<file path="config.mk">
export PLATFORM = asap7
export DESIGN_NAME = i2c_regbank_arb
export DESIGN_NICKNAME = d
export VERILOG_FILES = /design/src/rtl/i2c_regbank_arb.sv
export SDC_FILE = /design/constraint.sdc
export NUM_CORES = 1
export LEC_CHECK = 0
export ABC_AREA = 0
export CORE_MARGIN = 2.5
export CORE_UTILIZATION = 50
export CORNER = BC
export CTS_CLUSTER_SIZE = 10
export DETAILED_ROUTE_END_ITERATION = 12
export DONT_BUFFER_PORTS = 1
export PLACE_DENSITY_LB_ADDON = 0.1
export SYNTH_ARGS = -nofsm -noshare
export SYNTH_HDL_FRONTEND = slang
export SYNTH_SLANG_ARGS = --single-unit
</file>
<file path="constraint.sdc">
# times in ps, capacitances in fF
create_clock -name clk -period 350 [get_ports clk]
set_input_delay 70 -clock clk [delete_from_list [all_inputs] [get_ports clk]]
set_output_delay 70 -clock clk [all_outputs]
set_load 0.5 [all_outputs]
</file>
<file path="src/rtl/i2c_regbank_arb.sv">
// Register bank shared by the I2C slave application bus and a local core port; one storage access per clock.
// Latency: I2C write commits at its strobe edge, prefetch refreshes at the next free edge, core access 0-2 cycles, core read data +1 cycle.
// Backpressure: core_req is held until core_gnt; I2C accesses always win. Optional read-to-clear of the top register: I2C_ARB_RDCLR_EN.
module i2c_regbank_arb #(
    parameter int DEPTH = 16,   // power of two, 2..256
    parameter int AW    = 4     // log2(DEPTH)
) (
    input  logic          clk,
    input  logic          rst,
    input  logic [7:0]    i2c_addr,
    input  logic          i2c_wen,
    input  logic [7:0]    i2c_wdata,
    input  logic          i2c_rdata_used,
    output logic [7:0]    i2c_rdata,
    input  logic          core_req,
    input  logic          core_we,
    input  logic [AW-1:0] core_addr,
    input  logic [7:0]    core_wdata,
    output logic          core_gnt,
    output logic [7:0]    core_rdata,
    output logic          core_rvalid
);

    typedef enum logic [2:0] {
        G_NONE,
        G_WR,
        G_CLR,
        G_FETCH,
        G_CORE
    } grant_e;

    localparam logic [8:0] DEPTH_W   = 9'(DEPTH);
    localparam logic [7:0] LAST_ADDR = 8'(DEPTH - 1);

    logic [7:0]    mem_q [DEPTH];
    logic [7:0]    mem_d [DEPTH];
    logic [7:0]    fetch_addr_q, fetch_addr_d;
    logic          fetch_valid_q, fetch_valid_d;
    logic [7:0]    i2c_rdata_q, i2c_rdata_d;
    logic [7:0]    core_rdata_q, core_rdata_d;
    logic          core_rvalid_q, core_rvalid_d;

    grant_e        grant;
    logic          i2c_in_range;
    logic [AW-1:0] i2c_idx;
    logic          fetch_hit;
    logic          clr_req;

    // Upper address bits select nothing; anything at or above DEPTH reads as zero and ignores writes.
    assign i2c_in_range = ({1'b0, i2c_addr} < DEPTH_W);
    assign i2c_idx      = i2c_addr[AW-1:0];

    // The prefetched copy is only usable while the slave still points at the same address.
    assign fetch_hit    = fetch_valid_q && (i2c_addr == fetch_addr_q);

`ifdef I2C_ARB_RDCLR_EN
    // Consuming the top register through I2C clears it.
    assign clr_req = i2c_rdata_used && (fetch_addr_q == LAST_ADDR);
`else
    logic unused_rdata_used;
    logic [7:0] unused_last_addr;
    assign unused_rdata_used = i2c_rdata_used;
    assign unused_last_addr  = LAST_ADDR;
    assign clr_req           = 1'b0;
`endif

    // Fixed-priority grant of the single storage port; nothing is granted while in reset.
    always_comb begin
        grant = G_NONE;
        if (rst) begin
            grant = G_NONE;
        end else if (i2c_wen) begin
            grant = G_WR;
        end else if (clr_req) begin
            grant = G_CLR;
        end else if (!fetch_hit) begin
            grant = G_FETCH;
        end else if (core_req) begin
            grant = G_CORE;
        end
    end

    assign core_gnt = (grant == G_CORE);

    // Next-state for storage, prefetch tracking and core read return, driven by the winning grant.
    always_comb begin
        mem_d         = mem_q;
        fetch_addr_d  = fetch_addr_q;
        fetch_valid_d = fetch_hit;
        i2c_rdata_d   = i2c_rdata_q;
        core_rdata_d  = core_rdata_q;
        core_rvalid_d = 1'b0;
        case (grant)
            G_WR: begin
                if (i2c_in_range) begin
                    mem_d[i2c_idx] = i2c_wdata;
                end
                if (i2c_addr == fetch_addr_q) begin
                    fetch_valid_d = 1'b0;
                end
            end
            G_CLR: begin
                mem_d[fetch_addr_q[AW-1:0]] = 8'h00;
                fetch_valid_d               = 1'b0;
            end
            G_FETCH: begin
                i2c_rdata_d   = i2c_in_range ? mem_q[i2c_idx] : 8'h00;
                fetch_addr_d  = i2c_addr;
                fetch_valid_d = 1'b1;
            end
            G_CORE: begin
                if (core_we) begin
                    mem_d[core_addr] = core_wdata;
                    if (8'(core_addr) == fetch_addr_q) begin
                        fetch_valid_d = 1'b0;
                    end
                end else begin
                    core_rdata_d  = mem_q[core_addr];
                    core_rvalid_d = 1'b1;
                end
            end
            default: begin
            end
        endcase
    end

    // State registers; reset aborts any access in flight and clears the whole bank.
    always_ff @(posedge clk) begin
        if (rst) begin
            for (int i = 0; i < DEPTH; i++) begin
                mem_q[i] <= 8'h00;
            end
            fetch_addr_q  <= 8'h00;
            fetch_valid_q <= 1'b0;
            i2c_rdata_q   <= 8'h00;
            core_rdata_q  <= 8'h00;
            core_rvalid_q <= 1'b0;
        end else begin
            mem_q         <= mem_d;
            fetch_addr_q  <= fetch_addr_d;
            fetch_valid_q <= fetch_valid_d;
            i2c_rdata_q   <= i2c_rdata_d;
            core_rdata_q  <= core_rdata_d;
            core_rvalid_q <= core_rvalid_d;
        end
    end

    assign i2c_rdata   = i2c_rdata_q;
    assign core_rdata  = core_rdata_q;
    assign core_rvalid = core_rvalid_q;

endmodule

</file>
======== After elaboration in Yosys (flattened, before gate mapping) ========
Cells that the tools add are included.
cells by class
  multiplexer cells ....................... 27
  reductions and logical operators ........ 8
  $lt $le $gt $ge ......................... 7
  equality and inequality tests ........... 8
  bitwise logic cells ..................... 7
operators by type and width
  operator            count
  $pmux 128 s3        1
  $bwmux 128          2
  $mux 128            2
  $and 128x128->128   1
  $not 128->128       1
  $demux 8 s4         3
  $bmux 8 s4          2
  $mux 8              8
  $ge 5x5->1 const B  3
  $lt 5x1->1 const B  3
  $not 4->5           3
  $mux 3              4
  $eq 4x8->1          1
  $eq 8x8->1          1
  $lt 8x5->1 const B  1
  $eq 3x2->1 const B  2
  $logic_and 1x1->1   4
  $mux 1              4
  $ne 2x2->1 const B  2
  $pmux 1 s4          1
  $eq 3x1->1 const B  1
  $eq 3x3->1 const B  1
  $reduce_and 3->1    1
  $reduce_bool 3->1   1
  other kinds (3)     4
word-level totals
  output and inout port bits .............. 18
  flip-flop bits (word level) ............. 154
  logic and storage cells ................. 78

======== Depth between registers and ports, before layout ========
Gate-level depths: netlist (run 1).
  word-level depth ........................ 8
  mapped depth ............................ 12
  gate-level depth less buffers ........... 7

======== Worst setup path after synthesis (run 1) ========
Ideal clock, no wire load.
  kind .................................... in2reg
  from .................................... input port i2c_addr[3]
  to ...................................... register mem_q[78] in the netlist's numbering
  data arrival time ....................... 264.6 ps
  setup slack ............................. 70.2 ps
  stages on the path ...................... 12
  required time ........................... 334.8 ps
  path buffers ............................ 5
  library setup time ...................... 15.2 ps
  cell sequence ........................... BUFx4f -> NAND2x1 -> AND4x1 -> AND4x1 -> BUFx6f -> BUFx12f -> NAND2x1 -> AO21x1 -> BUFx3 -> BUFx3 -> NAND2x1 -> OA211x2
on the way
  cells in the longest elaborated chain, start to end .. 8
  elaborated cells between the ends (all ways) .. 22
RTL lines
  what                                                                      line    RTL
  start, declared                                                           10      input logic [7:0] i2c_addr,
  $not 4->5 (not written as such) / $eq 8x8->1 (equally long branches)      96, 54
  $ge 5x5->1 (not written as such) (tied with other cells)                  96      mem_d[i2c_idx] = i2c_wdata;
  $logic_and 1x1->1 (not written as such) / $mux 3 (equally long branches)  96, 76
  $mux 8 (not written as such) / $mux 3 (equally long branches)             96, 72
  $demux 8 s4 / $mux 3 (equally long branches)                              96, 70
  $bwmux 128 (tied with other cells)                                        96
  $mux 128 (tied with other cells)                                          95      if (i2c_in_range) begin
  $pmux 128 s3 / $reduce_and 3->1 (equally long branches)                   -
  end signal, assigned                                                      139     mem_q <= mem_d;
  end, declared                                                             35      logic [7:0] mem_q [DEPTH];
Several ways; a longest one is shown, not always the timed one. The select of a mux whose other input is x is not followed.
A chain may end at the register's enable or synchronous reset.

======== Worst setup path after layout (run 1) ========
  from .................................... register fetch_addr_q[2]
  to ...................................... output port core_gnt
on the way
  cells in the longest elaborated chain, start to end .. 6
RTL lines
  what                    line  RTL
  start, declared         37    logic [7:0] fetch_addr_q, fetch_addr_d;
  start signal, assigned  140   fetch_addr_q <= fetch_addr_d;
  $eq 8x8->1              54    assign fetch_hit = fetch_valid_q && (i2c_addr == fetch_addr_q);
  $logic_and 1x1->1       54
  $mux 3                  76    end else if (!fetch_hit) begin
  $mux 3                  72    end else if (i2c_wen) begin
  $mux 3                  70    if (rst) begin
  $eq 3x3->1              83    assign core_gnt = (grant == G_CORE);
  end, declared           19    output logic core_gnt,
No other way between the ends.

==> run_results.csv, run 1 <==
group,metric,value,unit
run_status,status,"finished clean",
setup_path,criticalPathCategory,"flop to primary output",
clocking,hold_buffers,0,
synthesis,ys_top_cells_by_area,"DFFHQNx1 27%, OA211x2 19%, NAND2x1 14%, AO32x1 7.4%, BUFx2 4.9%",
layout,final_cell_mix,"269 x NAND2x1, 264 x OA211x2, 154 x DFFHQNx1",
pwr,peakVddDrop,5.32,mV
layout,nNetsFinal,1342,
clocking,clockRootBuffer,"BUFx4",
global_route,grt_max_degree,148,
layout,finalNonFillerCells,1453,
timing,fin_hold_ws,9.41,ps
floorplan,start_util,50.8,%
synthesis,synth_fa_ha_area_share,0,%
layout,fillCellCount,1676,
synthesis,synth_compound_area_share,31.9,%
route,m4WireLength,715,µm
timing,layout_worst_path_cycle_share,95.7,%
synthesis,yosysTopAreaCell,"DFFHQNx1",
timing,setup_viol,0,
global_route,m3_usage,20.9,%
setup_path,r2r_slack,40,ps
place,place_inst,1421,
layout,design_area,164,µm²
route,routed-wl-m3,2320,µm
global_route,busiest_layer,"M2",
synthesis,synth_cells,1399,
timing,report.final.slew_viol_count,0,
clocking,post-cts-setup-buffers,0,
setup_path,arrival,265,ps
layout,final_common_cell,"NAND2x1",
layout,num_antenna_cells,0,
timing,rsz0062_at_grt,"no",
floorplan,die_x,23.1,µm
place,dpl_cell_area,157,µm²
clocking,cts_tree,"built",
global_route,grt_use_m2,23.1,%
setup_path,crit_required,280,ps
floorplan,fp-row-count,66,
job,maxCapViolations,0,
floorplan,io_pins,52,
pwr,p_leak,118,nW
synthesis,synth_cell_types,30,
min_path,min_path_type,"primary input to flop",
place,port_buffers,0,
route,vias_per_cell,9.34,
global_route,track_usage,10.4,%
setup_path,cpMaxStageDelayCell,"DFFHQNx1",
place,dp_hpwl,3080,µm
global_route,m4_usage,4.60,%
synthesis,synth-xor-area-share,1.11,%
setup_path,path_cells,"AO21x1 > NOR2x1 > AND4x1 > BUFx6f > BUFx3",
clocking,cts_max_path_buffers,2,
route,wirelength_m2,1660,µm
route,wl_per_cell,3.31,µm
floorplan,die_h,23.1,µm
route,ant_nets,0,
synthesis,netlist_area,163,µm²
synthesis,synthesis.nets,1433,
floorplan,dieArea,533,µm²
clocking,clkSlewWorstSetupHoldPaths,13,ps
clocking,cts-buffers-inserted,17,
global_route,grt-ovfl-total,0,
timing,tns,0,ps
setup_path,startpoint_type,"flop",
global_route,grt_pass1_vias,11096,
timing,hold_violations,0,
route,first_iter_violations,435,
setup_path,cp_max_fo,22,
synthesis,avgSynthCellArea,0.117,µm²
setup_path,end_kind,"primary output",
timing,slew_headroom,14.4,%
route,wirelength,4810,µm
synthesis,synth-seq-area-share,27.5,%
clocking,cts-resized-gates,0,
floorplan,coreArea,321,µm²
synthesis,synth_simple_gate_area_share,27.0,%
timing,fmaxAchievable,2990,MHz
pwr,power_density,10400,nW/µm²
clocking,clock_latency,66,ps
route,drt_first_pass_iters,4,
clocking,clock_sinks,154,
synthesis,synth_comb_area_leader,"compound AO/OA/AOI/OAI gates",
timing,period_minus_slack,335,ps
route,routed-via-count,13567,
layout,syn_to_final_growth,0.438,%
global_route,grt_pass1_wl,6860,µm
timing,worst_pin_slew,274,ps
route,drc,0,
synthesis,synth_top_area_share,27.5,%
setup_path,slowest_delay,48,ps
clocking,ctsHtreeMaxLevel,4,
synthesis,ys_seq_elements,154,
synthesis,ys_warn_count,1,
place,gp_congestion,0.588,
timing,skew,4.67,ps
layout,drive_above_1_share,29.5,%
-- worst paths after layout --
check                  start               to  cells past startpoint
max          fetch_addr_q[2]         core_gnt                      5
min              i2c_addr[4]  fetch_addr_q[4]                      1
max reg2reg  fetch_addr_q[3]        mem_q[10]                     10
min reg2reg     i2c_rdata[1]     i2c_rdata[1]                      2
-- state kept, by name, indices dropped and copies added, names as in the netlist --
name           cells
i2c_rdata          8
mem_q            128
core_rdata         8
core_rvalid        1
fetch_valid_q      1
fetch_addr_q       8
-- worst max-delay path, delay by kind of cell, from the launching register on --
family          cells  cell delay (ps)
buf+inv             2               47
simple gates        2               59
compound gates      1               23
flops               1               48
-- layer usage --
layer | share of wire (%) | vias to the layer above
M5 | 2.3 | 2
M1 | - | 4906
M6 | 0.10 | 0
M4 | 15 | 93
M7 | 0 | -
M2 | 35 | 7488
M3 | 48 | 1078
-- power by group --
group	internal [W]	leakage [nW]	switching [W]	total, W
Clock	0.000573	6.94	0.000285	0.000858
Combinational	0.0000932	85.4	0.0000869	0.000180
Sequential	0.000668	25.4	0.00000560	0.000674
Total	0.00133	118	0.000377	0.00171
-- synthesized netlist by cell type (all sizes together) --
cell and instances:
OAI21 8, AND4 36, INV 118, AO32 104, BUF 157, OA211 264, OAI22 9, NAND3 1
OR4 10, NAND2 269, XOR2 7, NOR3 1, OR5 1, DFFHQN 154, AO21 73, NOR2 34
AND3 45, AND5 2, AO22 1, OR2 3, OR3 65, XNOR2 4, AND2 28, OA21 5
-- cells by family after synthesis --
family / after synthesis
xor gates and xnor gates: 11
buffers and inverters: 275
DFF: 154
AOI/OAI and AO/OA: 464
and+or+nand+nor: 495
-- cell type report --
type | count | area (µm²) | share of cell area [%]
multi-input combinational | 970 | 98.2 | 59.8
sequential | 154 | 44.9 | 27.4
clock buffer | 30 | 6.98 | 4.25
inverter | 118 | 5.19 | 3.16
timing repair buffer | 47 | 4.81 | 2.93
tap | 132 | 3.85 | 2.34
clock inverter | 2 | 0.175 | 0.107
-- metrics by stage --
step           utilization (%)  total power [W]  worst slack (ps)
2_1_floorplan                -         0.000889              70.2
3_3_place_gp              48.8         0.000867              27.4
3_5_place_dp              48.8         0.000867              25.4
4_1_cts                   51.1          0.00170              32.1
5_1_grt                   51.1          0.00174              9.99
6_report                  51.1          0.00171              15.1
Power figures use the tool's default switching activity.
==> run 2: changes to the inputs <==
- ABC_AREA: 0 -> 1
- GPL_TIMING_DRIVEN: default -> 0
==> run 2 against run 1 <==
Compared with the run above:
- clock skew up 1.1 ps
- die area up 34%
- register-to-register slack better by 34 ps
- final cell count up 50%
- clock power up 4.9%
- via count up 28%
- setup slack better by 39 ps
- maximum frequency up 13%
- total power up 7.9%
- worst hold slack worse by 0.26 ps
- wire length up 43%
==> run_results.csv, run 2 <==
group,metric,value,unit
synthesis,ys_seq_elements,154,
layout,design_area,248,µm²
timing,layout_worst_path_cycle_share,84.6,%
clocking,ctsHtreeMaxLevel,4,
setup_path,arrival,226,ps
synthesis,yosysTopAreaCell,"DFFHQNx1",
clocking,clock_latency,65,ps
run_status,status,"finished clean",
route,drc,0,
timing,worst_pin_slew,106,ps
pwr,peakVddDrop,6.98,mV
synthesis,synth_commonest_cells,"372 x NAND2x1, 294 x OAI21x1, 260 x NOR2x1, 199 x INVx1, 154 x DFFHQNx1",
timing,setup_ws,54.1,ps
setup_path,end_kind,"primary output",
timing,slew_headroom,66.8,%
global_route,m4_usage,3.57,%
floorplan,coreArea,461,µm²
clocking,clkSlewWorstSetupHoldPaths,11,ps
floorplan,dieArea,712,µm²
floorplan,die_h,26.7,µm
global_route,track_usage,11.5,%
setup_path,path_cells,"INVx1 > AO22x1 > OR4x1 > OR3x1 > NOR2x1 > NAND2x1 > INVx1",
clocking,cts-resized-gates,0,
pwr,power_density,7440,nW/µm²
job,maxCapViolations,0,
setup_path,cp_max_fo,6,
synthesis,synthesis.nets,2020,
route,routed-via-count,17417,
place,dpl_cell_area,240,µm²
place,place_inst,2144,
global_route,grt_pass1_vias,15297,
timing,setup_viol,0,
clocking,cts_tree,"built",
setup_path,critPathMostFrequentCell,"INVx1",
pwr,p_leak,165,nW
setup_path,startpoint_type,"flop",
clocking,cts-buffers-inserted,17,
timing,skew,5.80,ps
route,vias_per_cell,8.00,
place,dp_hpwl,5250,µm
synthesis,avgSynthCellArea,0.118,µm²
route,wl_per_cell,3.16,µm
layout,num_antenna_cells,0,
place,dp_slack,42.6,ps
floorplan,start_util,51.0,%
route,first_iter_violations,323,
layout,drive_above_1_share,18.5,%
synthesis,synth_top_area_share,19.1,%
setup_path,crit_required,280,ps
route,wirelength,6890,µm
setup_path,path_buf_inv,2,
place,gp_congestion,0.644,
timing,period_minus_slack,296,ps
layout,fillCellCount,2529,
synthesis,yosysMostFrequentCell,"NAND2x1",
synthesis,synthArstFlopShare,0,%
clocking,clock_sinks,154,
clocking,clockRootBuffer,"BUFx8",
synthesis,synth-seq-area-share,19.1,%
global_route,grt-ovfl-total,0,
timing,report.final.slew_viol_count,0,
setup_path,criticalPathCategory,"flop to primary output",
synthesis,ys_top_cells_by_area,"DFFHQNx1 19%, OAI21x1 15%, NAND2x1 14%, NOR2x1 9.7%, AO22x1 7.3%",
min_path,min_path_type,"primary input to flop",
layout,nNetsFinal,2040,
setup_path,critPathTopFamily,"simple AND/OR/NAND/NOR gates",
global_route,m3_usage,23.4,%
timing,rsz0062_at_grt,"no",
setup_path,slowest_delay,53,ps
global_route,busiest_layer,"M2",
synthesis,synth_cell_types,41,
timing,fmaxAchievable,3380,MHz
layout,final_cell_mix,"372 x NAND2x1, 294 x OAI21x1, 260 x NOR2x1",
layout,final_common_cell,"NAND2x1",
floorplan,die_x,26.7,µm
synthesis,synthFlopType,"DFFHQNx1",
layout,largest_register,"mem_q",
layout,finalNonFillerCells,2177,
global_route,grt_max_degree,17,
synthesis,synth_cells,1986,
floorplan,io_pins,52,
route,ant_nets,0,
route,drt_first_pass_iters,4,
layout,syn_to_final_growth,5.59,%
synthesis,netlist_area,235,µm²
timing,tns,0,ps
setup_path,cpMaxStageDelayCell,"DFFHQNx1",
synthesis,ys_warn_count,1,
pwr,power,0.00185,W
timing,hold_violations,0,
layout,largest_reg_flops,128,
clocking,cts_max_path_buffers,2,
global_route,grt_pass1_wl,9770,µm
floorplan,fp-row-count,79,
place,port_buffers,0,
global_route,grt_use_m2,26.3,%
run 2: cell count changes after synthesis, moves of 35 or more:
cell	change
OR3x1	-64
AO32x1	-104
AO22x1	+130
INVx1	+82
NOR2x1	+226
OA211x2	-260
OA21x2	+60
OAI21x1	+286
NOR3x1	+105
AND4x1	-35
AOI21x1	+38
AO21x1	-59
NAND2x1	+103
run 2: final cells by class:
class | instances | area (µm²) | area share (%)
timing repair buffer | 1 | 0.0729 | 0.0294
clock buffer | 19 | 5.98 | 2.41
sequential | 154 | 44.9 | 18.1
inverter | 202 | 8.91 | 3.59
multi-input combinational | 1462 | 162 | 65.1
clock inverter | 13 | 2.48 | 0.998
tap | 158 | 4.61 | 1.86
buffer | 168 | 19.7 | 7.94
run 2: worst paths after layout:
path,startpoint,to,slack (ps),depth (start not counted)
worst max-delay path,fetch_addr_q[3],core_gnt,54,7
worst max register to register,fetch_addr_q[4],mem_q[65],74,11
worst min register to register,core_rdata[7],core_rdata[7],40,1
worst min-delay path,i2c_addr[5],fetch_addr_q[5],9,1
run 2: repair_timing:
action,4_1_cts,5_1_grt
setup buffers,0,0
hold buffers,1,0
endpoints found under the hold margin,1,0
run 2: cells by family after synthesis:
group,share of synthesized area [%]
simple gates,39.6
compound gates,28.0
buf+inv,12.2
flops,19.1
xor+xnor,1.10
run 2: report_power, final:
group	leakage (nW)	total [W]	switching, W	internal [W]
Clock	7.26	0.000900	0.000371	0.000529
Combinational	133	0.000275	0.000193	0.0000815
Sequential	25.4	0.000673	0.00000437	0.000669
run 2: through the flow:
step           hold slack (ps)  util, %
2_1_floorplan             39.1        -
6_report                  9.15     53.9
5_1_grt                   4.23     53.9
3_5_place_dp              40.0     52.0
3_3_place_gp              40.5     52.0
4_1_cts                   4.18     53.9
run 2: metal layers:
layer  vias up  share of wire [%]  routed length (µm)
M2        9770                 38                2620
M7           -                  0                   0
M5           2                2.5                 169
M3        1003                 49                3370
M6           0                  0                   0
M1        6517                  -                   -
M4         125                 11                 727
run 2: worst reg2reg max path, stage by stage, from the launching register on:
cell and delay [ps]:
DFFHQNx1 52, XOR2x2 38, NAND2x1 11, INVx1 9
NAND2x1 8, NOR2x1 9, NAND3x1 12, BUFx2 32
BUFx2 49, OAI21x1 24, NOR3x1 12, NOR2x1 9
==> run 3: changes to the inputs <==
- clock period: 350 -> 305 ps (I/O delays scaled with it)
==> run 3 against run 2 <==
Compared with the run above:
- clock power grew 14%
- sequential power grew 15%
- setup slack lost 38 ps
- sequential cell count is the same
- clock skew grew 1.1 ps
- global-route usage is essentially flat
- final cell count is essentially flat
- clock-buffer cell count is the same
- register-to-register slack lost 46 ps
- total power grew 15%
- critical endpoint unchanged
- core utilization is essentially flat
- die area is the same
==> run_results.csv, run 3 (synthesized netlist as in run 2, its figures left out) <==
group,metric,value,unit
global_route,grt_pass1_vias,15315,
setup_path,end_kind,"primary output",
place,dp_hpwl,5250,µm
place,dp_slack,6.56,ps
timing,layout_worst_path_cycle_share,94.6,%
clocking,clkSlewWorstSetupHoldPaths,12,ps
pwr,internal-power,0.00147,W
route,wirelength,6900,µm
global_route,grt_max_degree,17,
place,gp_congestion,0.644,
place,port_buffers,0,
layout,largest_register,"mem_q",
timing,skew,6.88,ps
layout,multiInputGateArea,162,µm²
route,first_iter_violations,297,
min_path,min_path_type,"primary input to flop",
clocking,clock_latency,66,ps
setup_path,endpoint,"core_gnt",
route,vias_per_cell,8.01,
setup_path,r2r_slack,29,ps
clocking,cts_tree,"built",
setup_path,crit_required,244,ps
floorplan,fp-row-count,79,
clocking,clockRootBuffer,"BUFx8",
timing,report.final.slew_viol_count,0,
layout,finish.utilization,53.9,%
setup_path,crit_path_start,"fetch_addr_q[3]",
timing,rsz0062_at_grt,"no",
layout,seq_area,44.9,µm²
clocking,ctsHtreeMaxLevel,4,
layout,nNetsFinal,2042,
layout,drive_above_1_share,18.6,%
layout,largest_reg_flops,128,
route,wl_per_cell,3.16,µm
floorplan,die_x,26.7,µm
floorplan,die_h,26.7,µm
setup_path,r2r-end,"mem_q[125]",
floorplan,dieArea,712,µm²
timing,hold_violations,0,
clocking,cts_max_path_buffers,2,
layout,num_antenna_cells,0,
pwr,power,0.00212,W
clocking,post-cts-setup-buffers,0,
layout,fillCellCount,2530,
setup_path,criticalPathCategory,"flop to primary output",
setup_path,r2r_cells,12,
setup_path,r2r-start,"fetch_addr_q[1]",
timing,period_minus_slack,289,ps
route,drc,0,
pwr,clkPwrFrac,48.8,%
layout,syn_to_final_growth,5.65,%
pwr,p_sw,0.000654,W
place,place_inst,2144,
timing,setup_ws,16.5,ps
timing,setup_viol,0,
layout,final_common_cell,"NAND2x1",
clocking,cts-buffers-inserted,17,
route,routed-via-count,17445,
timing,tns,0,ps
timing,slew_headroom,67.3,%
pwr,swShare,30.8,%
pwr,peakVddDrop,8.03,mV
timing,worst_pin_slew,104,ps
global_route,grt_pass1_wl,9780,µm
clocking,clock_sinks,154,
job,maxCapViolations,0,
floorplan,coreArea,461,µm²
setup_path,arrival,228,ps
layout,final_cell_mix,"372 x NAND2x1, 294 x OAI21x1, 260 x NOR2x1",
global_route,grt-ovfl-total,0,
global_route,track_usage,11.5,%
route,drt_first_pass_iters,4,
setup_path,cp_max_fo,6,
run_status,status,"finished clean",
route,ant_nets,0,
pwr,p_comb_share,14.9,%
setup_path,startpoint_type,"flop",
pwr,p_leak,165,nW
layout,finalNonFillerCells,2179,
floorplan,io_pins,52,
timing,fmaxAchievable,3470,MHz
pwr,p_seq_share,36.4,%
pwr,power_density,8540,nW/µm²
floorplan,start_util,51.0,%
-- run 3: cell types whose count changed in the layout (fill, tap and decap cells not counted), sizes merged --
cell	delta
BUF	+2
-- run 3: power groups by stage --
| stage | registers [W] | logic [W] | clock network (W) |
|---|---|---|---|
| after floorplan | 0.000795 | 0.000262 | 0 |
| after global placement | 0.000796 | 0.000310 | 0 |
| after detailed placement | 0.000796 | 0.000312 | 0 |
| after CTS | 0.000773 | 0.000313 | 0.00104 |
| after global routing | 0.000772 | 0.000324 | 0.00107 |
| final | 0.000772 | 0.000315 | 0.00103 |
-- run 3: how the worst min path moves through the flow --
stage                       start  cells after the start  slack, ps              end
floorplan           core_rdata[0]                      1         39    core_rdata[0]
global placement    core_rdata[2]                      1         40    core_rdata[2]
detailed placement  core_rdata[6]                      1         40    core_rdata[6]
CTS                   i2c_addr[6]                      1          2  fetch_addr_q[6]
global route          i2c_addr[6]                      1          2  fetch_addr_q[6]
finish                i2c_addr[6]                      1          5  fetch_addr_q[6]
-- run 3: timing repair --
action | CTS | global route
endpoints found under the hold margin | 2 | 0
hold buffers | 3 | 0
gates resized for setup | 0 | 0
-- run 3: worst max-delay path: stages (launching register included) --
cell,delay (ps)
DFFHQNx1,53
INVx1,12
AO22x1,21
OR4x1,23
OR3x1,21
NOR2x1,13
NAND2x1,11
INVx1,8
-- run 3: layout make-up --
| cell class | count | share of cell area, % |
|---|---|---|
| flip-flops and latches | 154 | 18.1 |
| plain buffers | 168 | 7.93 |
| inverters | 202 | 3.59 |
| multi-input cells | 1462 | 65.1 |
| well taps | 158 | 1.85 |
| clock buffers | 19 | 2.41 |
| clock inverters | 13 | 0.998 |
| repair buffers | 3 | 0.0880 |
-- run 3: per-stage QoR --
stage                     cell area [µm²]  hold WS, ps
after floorplan                       235         39.1
after global placement                240         40.5
after detailed placement              240         40.0
after CTS                             248         1.84
after global routing                  248         1.95
final                                 248         5.14
-- run 3: per-layer routing --
metal | track usage [%] | vias up | wire, µm
M1 | - | 6521 | -
M2 | 26.3 | 9770 | 2620
M3 | 23.4 | 1034 | 3370
M4 | 3.57 | 116 | 729
M5 | 2.46 | 4 | 165
M6 | 0 | 0 | 1
M7 | 0 | - | 0
